File: src/rtl/secuencia_pkg.sv
// Shared types and helpers for the programmable serial-pattern detector.
package secuencia_pkg;

  // Detector FSM encoding; IDLE means no usable configuration is loaded.
  typedef enum logic [1:0] {
    ST_IDLE   = 2'b00,
    ST_SEARCH = 2'b01,
    ST_DETECT = 2'b10
  } state_e;

  // Fixed compare width for the helper; limits MAX_LEN to 32 bits.
  localparam int unsigned CMP_W = 32;

  // True when the low len bits of hist and pattern agree.
  function automatic logic patron_igual(input logic [CMP_W-1:0] hist,
                                        input logic [CMP_W-1:0] pattern,
                                        input int unsigned      len);
    logic [CMP_W-1:0] mask;
    mask = (len >= CMP_W) ? '1 : ((CMP_W'(1) << len) - CMP_W'(1));
    return ((hist ^ pattern) & mask) == '0;
  endfunction

endpackage

File: src/rtl/contador_sat.sv
// Saturating up-counter with clear; clear plus increment yields one.
module contador_sat #(
  parameter int unsigned CNT_W = 8
) (
  input  logic             i_clk,
  input  logic             i_reset,
  input  logic             i_inc,
  input  logic             i_clr,
  output logic [CNT_W-1:0] o_q
);

  logic [CNT_W-1:0] r_q;

  // Count events, hold at all-ones, never drop an event coinciding with clear.
  always_ff @(posedge i_clk) begin
    if (!i_reset) begin
      r_q <= '0;
    end else if (i_clr) begin
      r_q <= i_inc ? CNT_W'(1) : '0;
    end else if (i_inc && (r_q != '1)) begin
      r_q <= r_q + CNT_W'(1);
    end
  end

  assign o_q = r_q;

endmodule

File: src/rtl/secuencia_patron.sv
// Programmable Moore serial-pattern detector with enable and match counter.
// Reset defaults reproduce the legacy "two or more consecutive 1s" detector.
module secuencia_patron
  import secuencia_pkg::*;
#(
  parameter int unsigned           MAX_LEN     = 8,
  parameter int unsigned           CNT_W       = 8,
  parameter logic [MAX_LEN-1:0]    DEF_PATTERN = MAX_LEN'(8'b0000_0011),
  parameter int unsigned           DEF_LEN     = 2,
  parameter bit                    DEF_OVERLAP = 1'b1,
  localparam int unsigned          LEN_W       = $clog2(MAX_LEN + 1)
) (
  input  logic               i_clk,
  input  logic               i_reset,
  input  logic               i_cfg_load,
  input  logic [MAX_LEN-1:0] i_cfg_pattern,
  input  logic [LEN_W-1:0]   i_cfg_len,
  input  logic               i_cfg_overlap,
  input  logic               i_en,
  input  logic               i_w,
  input  logic               i_cnt_clr,
  output logic               o_z,
  output logic [CNT_W-1:0]   o_match_cnt,
  output logic               o_cfg_err
);

  logic [MAX_LEN-1:0] r_pattern;
  logic [MAX_LEN-1:0] r_hist;
  logic [LEN_W-1:0]   r_len;
  logic [LEN_W-1:0]   r_fill;
  logic               r_overlap;
  logic               r_z;
  logic               r_cfg_err;
  state_e             r_state;

  logic [MAX_LEN-1:0] w_hist_n;
  logic [LEN_W-1:0]   w_fill_n;
  logic               w_sample;
  logic               w_hit;
  logic               w_cfg_ok;

  assign w_hist_n = {r_hist[MAX_LEN-2:0], i_w};
  assign w_fill_n = (r_fill < r_len) ? r_fill + LEN_W'(1) : r_len;
  // A load in the same cycle wins; that sample is dropped.
  assign w_sample = i_en && (r_state != ST_IDLE) && !i_cfg_load;
  assign w_hit    = w_sample && (w_fill_n == r_len) &&
                    patron_igual(CMP_W'(w_hist_n), CMP_W'(r_pattern), 32'(r_len));
  assign w_cfg_ok = (i_cfg_len != '0) && (i_cfg_len <= LEN_W'(MAX_LEN));

  // Config latch, history shift and FSM with registered detect output.
  always_ff @(posedge i_clk) begin
    if (!i_reset) begin
      r_pattern <= DEF_PATTERN;
      r_len     <= LEN_W'(DEF_LEN);
      r_overlap <= DEF_OVERLAP;
      r_hist    <= '0;
      r_fill    <= '0;
      r_state   <= ST_SEARCH;
      r_z       <= 1'b0;
      r_cfg_err <= 1'b0;
    end else if (i_cfg_load) begin
      r_pattern <= i_cfg_pattern;
      r_len     <= i_cfg_len;
      r_overlap <= i_cfg_overlap;
      r_hist    <= '0;
      r_fill    <= '0;
      r_z       <= 1'b0;
      r_state   <= w_cfg_ok ? ST_SEARCH : ST_IDLE;
      r_cfg_err <= !w_cfg_ok;
    end else if (w_sample) begin
      r_hist <= w_hist_n;
      if (w_hit) begin
        r_state <= ST_DETECT;
        r_z     <= 1'b1;
        // Non-overlapping mode restarts filling but keeps the history bits.
        r_fill  <= r_overlap ? r_len : '0;
      end else begin
        r_state <= ST_SEARCH;
        r_z     <= 1'b0;
        r_fill  <= w_fill_n;
      end
    end
  end

  contador_sat #(
    .CNT_W (CNT_W)
  ) u_contador (
    .i_clk   (i_clk),
    .i_reset (i_reset),
    .i_inc   (w_hit),
    .i_clr   (i_cnt_clr),
    .o_q     (o_match_cnt)
  );

  assign o_z       = r_z;
  assign o_cfg_err = r_cfg_err;

endmodule

File: config.mk
export PLATFORM = asap7
export DESIGN_NAME = secuencia_patron
export DESIGN_NICKNAME = d
export VERILOG_FILES = /design/src/rtl/secuencia_pkg.sv /design/src/rtl/contador_sat.sv /design/src/rtl/secuencia_patron.sv
export SDC_FILE = /design/constraint.sdc
export NUM_CORES = 1
export LEC_CHECK = 0
export BUFFER_PORTS_ARGS = -buffer_cell BUFx2_ASAP7_75t_R
export CORE_ASPECT_RATIO = 2
export CORE_MARGIN = 1.2
export CORE_UTILIZATION = 43
export CORNER = WC
export DETAILED_ROUTE_END_ITERATION = 10
export PLACE_DENSITY = 0.75
export SLEW_MARGIN = 20
export SYNTH_ARGS = -nofsm -noshare
export SYNTH_HDL_FRONTEND = slang
export SYNTH_SLANG_ARGS = --single-unit
File: constraint.sdc
# times in ps, capacitances in fF
create_clock -name i_clk -period 478 [get_ports i_clk]
set_input_delay 95.6 -clock i_clk [delete_from_list [all_inputs] [get_ports i_clk]]
set_output_delay 95.6 -clock i_clk [all_outputs]
set_load 0.5 [all_outputs]
==> metrics.txt, run 1 <==
status=finished clean; register area=about 10 um2; Worst Max-Slew Pin Slew=204 ps; post-synthesis xor/xnor area fraction=under 10%; Routed WL=roughly 520 um; Max Root-Sink Buffers=2; skew final=4.97 ps; CTS buffer count=5; CTS tree=done; Layout Nets=about 300; TNS Setup=0 ps; Place WS=-3.13 ps; Final Setup Violations=0; first-pass GRT wire length=about 860 um; Power Density=4580 mW/mm2; simple-gate share of the synthesized area=between 20% and 30%; gp weighted congestion=0.486; sequential cell area fraction in the yosys report=34.4%; final setup margin=8.37 ps; combinational family with the most area after synthesis=compound AO/OA/AOI/OAI gates; multi-input logic area=16.2 um2; half-perimeter wire length after detailed placement=407 um; # DRC=0; Layout fillers=approximately 370; min-delay worst type=input port to flop; Clock Pin Slew Worst Setup and Hold Paths=33 ps; final non-filler cell area=36.2 um2; Syn-to-layout area delta=18.6%; Worst-Skew Late Latency=81 ps; WL/cell=~1.4 um; DR vias=2085; Worst Setup Path Type=flop to flop; pin count of the biggest net entering global routing=27; leak pwr=454 nW; Hold Vio Cnt, Final=0; Ys Warns=1; Fin Hold WS=slightly above 50 ps; Adder-Cell Fraction of Synth Area=0%; H-Tree Depth=2; final slew viol count=0; Synth Area per Inst=0.124 um2; initial core utilization=44.6%; Top Ports=29; Tcrit/Tclk final=98.2%; Arr. time, crit path=532 ps; gr ovfl total=0; Crit Path Max Fanout=6; flops & latches, synth=36; hold buffer count at CTS=0; Max Cap Violations=0; vias per cell=5.71; Root Driver=BUFx4; RSZ-0062 raised after global routing=yes; unique cell type count in the Yosys netlist=31; fmax=2.13 GHz; type of origin of the critical path=flop; syn nets=about 270; Worst Path Required=541 ps; Placed Cells incl. Taps=346; FP Rows=43; clock net sink count=36; die area=120 um2; remaining antenna violation count after routing=0; port bufs=28; Final min period=around 470 ps; Mapped Cells=246; R2R Setup Slk=8 ps; fraction of layout cells with a size suffix above 1=48.0%; gr usage total=roughly 5.6%; Die X-Extent=8.36 um; relative slew slack=36.2%; Critical Path End Type=flop; Compound-Gate Fraction of Synth Area=25.1%; VDD IR max=4650 uV; vias in the first global route=1978; initial DRC count=49; # diodes=0; synthesized cell area=30.5 um2; Cell Area, Placed=33.9 um2; DRT Pass-1 Iters=2; Chip Height=14.3 um; core region area=68.3 um2; Final Non-Filler Cells=365
## metrics by stage
stage	total power [mW]	util, %
final	0.166	52.9
after global routing	0.170	52.9
after CTS	0.166	52.3
after detailed placement	0.104	49.7
after global placement	0.104	49.7
after floorplan	0.101	-
## cell families (layout without fill, tap and decap cells)
| family | Yosys count | in the layout |
|---|---|---|
| AO/OA/AOI/OAI | 65 | 65 |
| XOR/XNOR | 12 | 12 |
| buffers and inverters | 63 | 96 |
| flip-flops | 36 | 36 |
| AND/OR/NAND/NOR | 70 | 70 |
## cells in the mapped netlist (all sizes together)
cell,number,area (um2)
AND2,9,0.787
AND3,5,0.467
AND4,3,0.306
AO21,10,0.875
AO211,1,0.233
AO222,1,0.175
AO32,3,0.350
AOI21,5,0.583
BUF,33,2.58
DFFHQN,36,10.5
INV,30,1.31
NAND2,24,2.10
NOR2,4,0.408
NOR3,2,0.321
OA21,11,1.12
OA211,20,2.33
OA22,2,0.292
OA222,1,0.175
OA31,1,0.219
OAI21,5,0.583
OAI22,5,0.729
OR2,7,0.612
OR3,10,0.875
OR4,4,0.408
OR5,2,0.233
XNOR2,9,1.44
XOR2,3,0.481
## cell usage in the layout (no fill, tap or decap)
master / Yosys / final
OR2x2: 7 / 6
BUFx6f: 2 / 1
OA211x2: 20 / 20
OR3x1: 10 / 10
OA222x2: 1 / 1
XOR2x2: 3 / 3
OA31x2: 1 / 1
OA22x2: 2 / 2
OR5x1: 2 / 2
NOR3x1: 2 / 2
INVx3: 0 / 1
AO211x2: 1 / 1
NOR2x1: 3 / 3
XNOR2x2: 9 / 9
BUFx10: 0 / 1
NAND2x1: 24 / 24
OAI22x1: 5 / 5
OAI21x1: 5 / 5
OR4x1: 4 / 4
AO222x2: 1 / 1
AND3x2: 2 / 2
INVx1: 30 / 30
BUFx4: 0 / 5
DFFHQNx1: 36 / 36
AND2x2: 9 / 9
AO21x1: 10 / 10
BUFx2: 29 / 48
AOI21x1: 5 / 5
BUFx3: 2 / 9
OA21x2: 11 / 11
BUFx24: 0 / 1
NOR2x2: 1 / 1
AND3x1: 3 / 3
OR2x6: 0 / 1
AND4x1: 3 / 3
AO32x1: 3 / 3
## timing repair
item	in CTS	in global routing
pin swaps	0	4
endpoints found under the setup margin	4	7
gates resized for setup	1	3
setup buffers	6	5
## metal layers
layer / part of all wire [%] / global-route usage, % / routed length (um)
M3: 56 / 12.6 / 290
M6: 0 / 0 / 0
M5: 5.0 / 2.88 / 26
M2: 34 / 9.97 / 178
M4: 4.8 / 1.73 / 25
M7: 0 / 0 / 0
## registers in the layout (all words and copies together), names as in the netlist
register        flops
r_pattern           8
r_state             2
r_fill              4
u_contador.o_q      8
r_len               4
r_overlap           1
o_z                 1
r_hist              7
o_cfg_err           1
## report_power, final
part	switching [mW]	leakage, nW	internal, mW	total (mW)
clock network	0.0245	23.5	0.0387	0.0632
logic	0.0120	332	0.0149	0.0271
registers	0.00237	98.7	0.0729	0.0754
## final timing paths
check / start / end / cells past startpoint
setup / recovery: r_len[3]$_SDFFE_PN0P_ / u_contador.o_q[1]$_SDFFE_PN0P_ / 8
hold / removal: i_en / r_state[1]$_SDFFE_PN0P_ / 3
setup reg to reg: r_len[3]$_SDFFE_PN0P_ / u_contador.o_q[1]$_SDFFE_PN0P_ / 8
hold reg to reg: u_contador.o_q[7]$_SDFFE_PN0P_ / u_contador.o_q[7]$_SDFFE_PN0P_ / 1
## layout make-up
class	instances	area share [%]
repair buffers	58	12.3
well taps	86	6.93
clock inverters	1	0.202
flip-flops and latches	36	29.0
multi-input cells	147	44.8
inverters	30	3.63
clock buffers	7	3.18
## critical path: stages (launching register included)
cell      delay, ps
DFFHQNx1         95
BUFx6f           36
OA211x2          40
OAI22x1          16
OR5x1            71
AO211x2          52
OR4x1            65
XNOR2x2          48
AND2x2           27
No activity file was read; power rests on OpenSTA's default activity.
==> run 2: changes to the inputs <==
--- a/config.mk
+++ b/config.mk
@@ -10,6 +10,7 @@
 export CORE_MARGIN = 1.2
 export CORE_UTILIZATION = 43
 export CORNER = WC
+export CTS_BUF_LIST = BUFx16f_ASAP7_75t_R
 export DETAILED_ROUTE_END_ITERATION = 10
 export PLACE_DENSITY = 0.75
 export SLEW_MARGIN = 20
==> run 2 against run 1 <==
  * Worst setup slack better by 4.2 ps
  * Combinational power hardly changed
  * Global-route usage about the same
  * Hold slack improved by 28 ps
  * Register-to-register slack better by 4 ps
  * Clock-buffer cell count down 1
==> metrics.txt, run 2 (synthesized netlist as in run 1, its figures left out) <==
status=finished clean (unchanged); sequential share of power=37.8% (was 45.5%); leak pwr=462 nW (was 454 nW); initial core utilization=44.6% (unchanged); Final min period=465 ps (was 470 ps); Max Root-Sink Buffers=2 (unchanged); Worst Max-Slew Pin Slew=203 ps (was 204 ps); vias per cell=5.71 (about the same); skew final=3.91 ps (was 4.97 ps); # diodes=0 (unchanged); # DRC=0 (unchanged); multi-input logic area=16.2 um2 (unchanged); Top Ports=29 (unchanged); Syn-to-layout area delta=19.9% (was 18.6%); Bufs and invs on worst path=1 (unchanged); gr usage total=5.58% (was 5.63%); DR vias=2049 (was 2085); utilization after layout=53.5% (was 52.9%); Power Density=5530 mW/mm2 (was 4580 mW/mm2); port bufs=28 (unchanged); internal power=157 uW (was 126 uW); register area=10.5 um2 (unchanged); Hold Vio Cnt, Final=0 (unchanged); vias in the first global route=1985 (was 1978); net switching power=44.6 uW (was 38.8 uW); crit-path leading delay family=simple AND/OR/NAND/NOR gates (unchanged); Die X-Extent=8.36 um (unchanged); total power=202 uW (was 166 uW); CTS buffer count=5 (unchanged); half-perimeter wire length after detailed placement=407 um (unchanged); most common cell after layout, fill and taps aside=BUFx2 (unchanged); Arr. time, crit path=502 ps (was 532 ps); cells along the critical path=BUFx6f -> OA211x2 -> OAI22x1 -> OR5x1 -> AO211x2 -> OR4x1 -> XNOR2x2 -> AND2x2 (unchanged); initial DRC count=61 (was 49); hold buffer count at CTS=0 (unchanged); clock share of power=48.9% (was 38.1%); remaining antenna violation count after routing=0 (unchanged); CP max stage delay=88 ps (was 95 ps); gr ovfl total=0 (unchanged); Routed WL=517 um (was 521 um); H-Tree Depth=2 (unchanged); commonest non-fill, non-tap cells in the layout=BUFx2, DFFHQNx1, INVx1 (unchanged); Critical Path End Type=flop (unchanged); Chip Height=14.3 um (unchanged); core region area=68.3 um2 (unchanged); type of origin of the critical path=flop (unchanged); WL/cell=1.44 um (was 1.43 um); first-pass GRT wire length=859 um (was 864 um); Crit Path Max Fanout=6 (unchanged); Worst-Skew Late Latency=56 ps (was 81 ps); min-delay worst type=flop to flop (was input port to flop); fmax=2.15 GHz (was 2.13 GHz); Max Cap Violations=0 (unchanged); Worst path slowest cell=DFFHQNx1 (unchanged); Final Setup Violations=0 (unchanged); switching share of power=22.1% (was 23.4%); DRT Pass-1 Iters=2 (unchanged); RSZ-0062 raised after global routing=no (was yes); CTS tree=done (unchanged); gp weighted congestion=0.486 (unchanged); Layout Nets=291 (was 297); VDD IR max=5230 uV (was 4650 uV); pin count of the biggest net entering global routing=27 (unchanged); Layout fillers=366 (unchanged); relative slew slack=36.6% (was 36.2%); Root Driver=BUFx16f (was BUFx4); Worst Path Required=514 ps (was 541 ps); Clock Pin Slew Worst Setup and Hold Paths=14 ps (was 33 ps); Worst Setup Path Type=flop to flop (unchanged); fraction of layout cells with a size suffix above 1=46.9% (was 48.0%); clock net sink count=36 (unchanged); Tcrit/Tclk final=97.4% (was 98.2%); Gate power share=13.3% (was 16.4%); FP Rows=43 (unchanged); die area=120 um2 (unchanged); Fin Hold WS=79.1 ps (was 51.4 ps); final slew viol count=0 (unchanged)
[run 2: cell count changes in the layout (fill, tap and decap cells not counted)]
cell	previous run	this run
BUFx24	1	0
INVx2	0	1
BUFx6f	1	2
BUFx3	9	5
BUFx4	5	0
BUFx16f	0	6
BUFx2	48	45
BUFx10	1	0
[run 2: timing repair]
| action | 4_1_cts | 5_1_grt |
|---|---|---|
| setup buffers | 1 | 4 |
| setup endpoints to repair | 2 | 4 |
| gates resized for setup | 1 | 2 |
| pin swaps | 0 | 3 |
[run 2: area by class of cell]
class / instances / share of cell area, %
timing repair buffer: 52 / 11.0
multi-input combinational: 147 / 44.3
inverter: 30 / 3.59
sequential: 36 / 28.7
clock inverter: 2 / 0.359
clock buffer: 6 / 5.26
tap: 86 / 6.86
[run 2: metal layers]
layer  part of all wire, %  global-route usage (%)  routed length [um]
M5                     5.0                    2.88                  26
M7                       0                       0                   0
M2                      34                    10.0                 174
M6                       0                       0                   0
M3                      57                    12.4                 293
M4                     4.6                    1.62                  24
[run 2: final timing paths]
path / from / endpoint / slack [ps] / cells after the start
worst min register to register: u_contador.o_q[7]$_SDFFE_PN0P_ / u_contador.o_q[7]$_SDFFE_PN0P_ / 79 / 1
worst max-delay path: r_len[3]$_SDFFE_PN0P_ / u_contador.o_q[1]$_SDFFE_PN0P_ / 13 / 8
worst min-delay path: u_contador.o_q[7]$_SDFFE_PN0P_ / u_contador.o_q[7]$_SDFFE_PN0P_ / 79 / 1
worst max register to register: r_len[3]$_SDFFE_PN0P_ / u_contador.o_q[1]$_SDFFE_PN0P_ / 13 / 8
[run 2: through the flow]
step	area [um2]	instances	worst slack (ps)	TNS, ps
final	36.6	359	12.5	0
after global placement	33.9	346	1.01	0
after CTS	36.2	355	1.67	0
after global routing	36.6	359	1.85	0
after detailed placement	33.9	346	-3.13	-7.49
after floorplan	30.5	246	-22.2	-68.3
[run 2: power by group through the flow]
| stage | Clock [mW] | Combinational [mW] | Sequential [mW] |
|---|---|---|---|
| after floorplan | 0 | 0.0230 | 0.0776 |
| after global placement | 0 | 0.0255 | 0.0783 |
| after detailed placement | 0 | 0.0256 | 0.0783 |
| after CTS | 0.0995 | 0.0260 | 0.0766 |
| after global routing | 0.102 | 0.0283 | 0.0765 |
| final | 0.0988 | 0.0270 | 0.0764 |
[run 2: worst register-to-register path, stage delays in order, from the launching register on]
cell	delay, ps
DFFHQNx1	88
BUFx6f	37
OA211x2	40
OAI22x1	16
OR5x1	72
AO211x2	52
OR4x1	66
XNOR2x2	49
AND2x2	27
==> run 3: changes to the inputs <==
--- a/config.mk
+++ b/config.mk
@@ -5,6 +5,7 @@
 export SDC_FILE = /design/constraint.sdc
 export NUM_CORES = 1
 export LEC_CHECK = 0
+export ABC_AREA = 0
 export BUFFER_PORTS_ARGS = -buffer_cell BUFx2_ASAP7_75t_R
 export CORE_ASPECT_RATIO = 2
 export CORE_MARGIN = 1.2
@@ -12,7 +13,7 @@
 export CORNER = WC
 export CTS_BUF_LIST = BUFx16f_ASAP7_75t_R
 export DETAILED_ROUTE_END_ITERATION = 10
-export PLACE_DENSITY = 0.75
+export PLACE_DENSITY = 0.78
 export SLEW_MARGIN = 20
 export SYNTH_ARGS = -nofsm -noshare
 export SYNTH_HDL_FRONTEND = slang
==> run 3 against run 2 <==
  * Power decreased by 5.1%
  * Critical path depth is the same
  * Cell area shrank 0.60%
  * Core utilization shrank 0.32 points
  * Clock power is 11% lower
  * Sequential share of layout area is 0.17 points higher
  * Largest cell class unchanged
==> metrics.txt, run 3 (synthesized netlist as in run 1, its figures left out) <==
final setup margin=5.58 ps (was 12.5 ps); Hold Vio Cnt, Final=0 (unchanged); Layout Nets=291 (unchanged); total power=192 uW (was 202 uW); fraction of layout cells with a size suffix above 1=47.6% (was 46.9%); H-Tree Depth=2 (unchanged); # diodes=0 (unchanged); final slew viol count=0 (unchanged); Final Setup Violations=0 (unchanged); port bufs=28 (unchanged); vias in the first global route=2077 (was 1985); Reg2Reg Depth=8 (unchanged); FP Rows=43 (unchanged); first-pass GRT wire length=894 um (was 859 um); min-delay worst type=flop to flop (unchanged); Worst-Skew Late Latency=56 ps (about the same); half-perimeter wire length after detailed placement=422 um (was 407 um); M2 Routed Length=175 um (was 174 um); clock net sink count=36 (unchanged); CTS buffer count=5 (unchanged); Place WS=-9.89 ps (was -3.13 ps); Final min period=472 ps (was 465 ps); Die X-Extent=8.36 um (unchanged); pin count of the biggest net entering global routing=27 (unchanged); CTS tree=done (unchanged); die area=120 um2 (unchanged); relative slew slack=34.9% (was 36.6%); skew final=3.18 ps (was 3.91 ps); core region area=68.3 um2 (unchanged); switching share of power=23.3% (was 22.1%); Max Cap Violations=0 (unchanged); DR vias=2070 (was 2049); Worst Path Required=514 ps (about the same); CP endpoint=u_contador.o_q[1]$_SDFFE_PN0P_ (unchanged); reg-to-reg endpoint=u_contador.o_q[1]$_SDFFE_PN0P_ (unchanged); sequential share of power=39.9% (was 37.8%); M4 wire length=32 um (was 24 um); Top Ports=29 (unchanged); Reg-to-Reg Start=r_len[3]$_SDFFE_PN0P_ (unchanged); Tcrit/Tclk final=98.8% (was 97.4%); WL/cell=1.50 um (was 1.44 um); Clock Pin Slew Worst Setup and Hold Paths=15 ps (was 14 ps); fmax=2.12 GHz (was 2.15 GHz); most common cell after layout, fill and taps aside=BUFx2 (unchanged); type of origin of the critical path=flop (unchanged); Chip Height=14.3 um (unchanged); gp weighted congestion=0.486 (about the same); RSZ-0062 raised after global routing=yes (was no); vias per cell=5.77 (was 5.71); Power Density=5280 mW/mm2 (was 5530 mW/mm2); internal power=147 uW (was 157 uW); Gate power share=14.1% (was 13.3%); Routed WL=539 um (was 517 um); gr ovfl total=0 (unchanged); Crit Path Max Fanout=6 (unchanged); Root Driver=BUFx16f (unchanged); Critical Path End Type=flop (unchanged); leak pwr=457 nW (was 462 nW); DRT Pass-1 Iters=2 (unchanged); status=finished clean (unchanged); remaining antenna violation count after routing=0 (unchanged); net switching power=44.7 uW (was 44.6 uW); clock share of power=46.0% (was 48.9%); Max Root-Sink Buffers=2 (unchanged); initial DRC count=45 (was 61); Worst Setup Path Type=flop to flop (unchanged); Worst Setup SP=r_len[3]$_SDFFE_PN0P_ (unchanged); commonest non-fill, non-tap cells in the layout=BUFx2, DFFHQNx1, INVx1 (unchanged); initial core utilization=44.6% (unchanged); # DRC=0 (unchanged); gr usage total=5.84% (was 5.58%); Detail Route M3 WL=307 um (was 293 um); Fin Hold WS=78.9 ps (was 79.1 ps); VDD IR max=4400 uV (was 5230 uV); Worst Max-Slew Pin Slew=208 ps (was 203 ps); Arr. time, crit path=509 ps (was 502 ps); hold buffer count at CTS=0 (unchanged); R2R Setup Slk=6 ps (was 13 ps); Syn-to-layout area delta=19.2% (was 19.9%)
## run 3: cell count changes in the layout (fill, tap and decap cells not counted)
cell	delta
INVx3	-1
BUFx2	+1
BUFx3	-1
INVx5	+1
INVx2	+3
INVx1	-2
BUFx16f	-1
## run 3: what timing repair did
item	CTS	global route
pin swaps	5	2
gates resized for setup	3	4
setup buffers	3	2
endpoints found under the hold margin	0	0
setup endpoints to repair	4	8
## run 3: layout make-up
cell class              instances  area (um2)
well taps                      86        2.51
clock buffers                   5        1.60
flip-flops and latches         36        10.5
clock inverters                 3       0.219
multi-input cells             147        16.2
inverters                      30        1.34
repair buffers                 52        3.99
fillers                       367        32.0
## run 3: power by group through the flow
| stage | Clock, mW | Sequential, mW | Combinational [mW] |
|---|---|---|---|
| final | 0.0883 | 0.0767 | 0.0270 |
| after CTS | 0.0893 | 0.0767 | 0.0268 |
| after detailed placement | 0 | 0.0783 | 0.0261 |
| after global placement | 0 | 0.0783 | 0.0257 |
| after floorplan | 0 | 0.0776 | 0.0230 |
| after global routing | 0.0916 | 0.0768 | 0.0282 |
## run 3: worst min-delay path by stage
stage / startpoint / end / cells after the start
floorplan: u_contador.o_q[7]$_SDFFE_PN0P_ / u_contador.o_q[7]$_SDFFE_PN0P_ / 1
global placement: u_contador.o_q[7]$_SDFFE_PN0P_ / u_contador.o_q[7]$_SDFFE_PN0P_ / 1
detailed placement: u_contador.o_q[7]$_SDFFE_PN0P_ / u_contador.o_q[7]$_SDFFE_PN0P_ / 1
CTS: u_contador.o_q[7]$_SDFFE_PN0P_ / u_contador.o_q[7]$_SDFFE_PN0P_ / 1
global route: i_en / r_state[1]$_SDFFE_PN0P_ / 3
finish: u_contador.o_q[7]$_SDFFE_PN0P_ / u_contador.o_q[7]$_SDFFE_PN0P_ / 1
## run 3: metal layers
metal | part of all wire [%] | global-route usage [%] | up-vias
M2 | 32 | 10.2 | 1105
M5 | 4.5 | 2.54 | 0
M6 | 0 | 0 | 0
M4 | 5.9 | 2.32 | 21
M3 | 57 | 13.1 | 75
M1 | - | - | 869
M7 | 0 | 0 | -
## run 3: stage by stage
| stage | instances | utilization, % | setup TNS (ps) | instance area [um2] |
|---|---|---|---|---|
| 4_1_cts | 357 | 52.8 | 0 | 36.1 |
| 2_1_floorplan | 246 | - | -68.3 | 30.5 |
| 6_report | 359 | 53.2 | 0 | 36.4 |
| 3_3_place_gp | 346 | 49.7 | -1.14 | 33.9 |
| 5_1_grt | 359 | 53.2 | -7.91 | 36.4 |
| 3_5_place_dp | 346 | 49.7 | -30.2 | 33.9 |
## run 3: worst max-delay path, cell delays in order (launching register included)
cell,delay [ps]
DFFHQNx1,102
BUFx3,42
OA21x2,33
OAI22x1,18
OR5x1,64
AO211x2,50
OR4x1,68
XNOR2x2,47
AND2x2,28
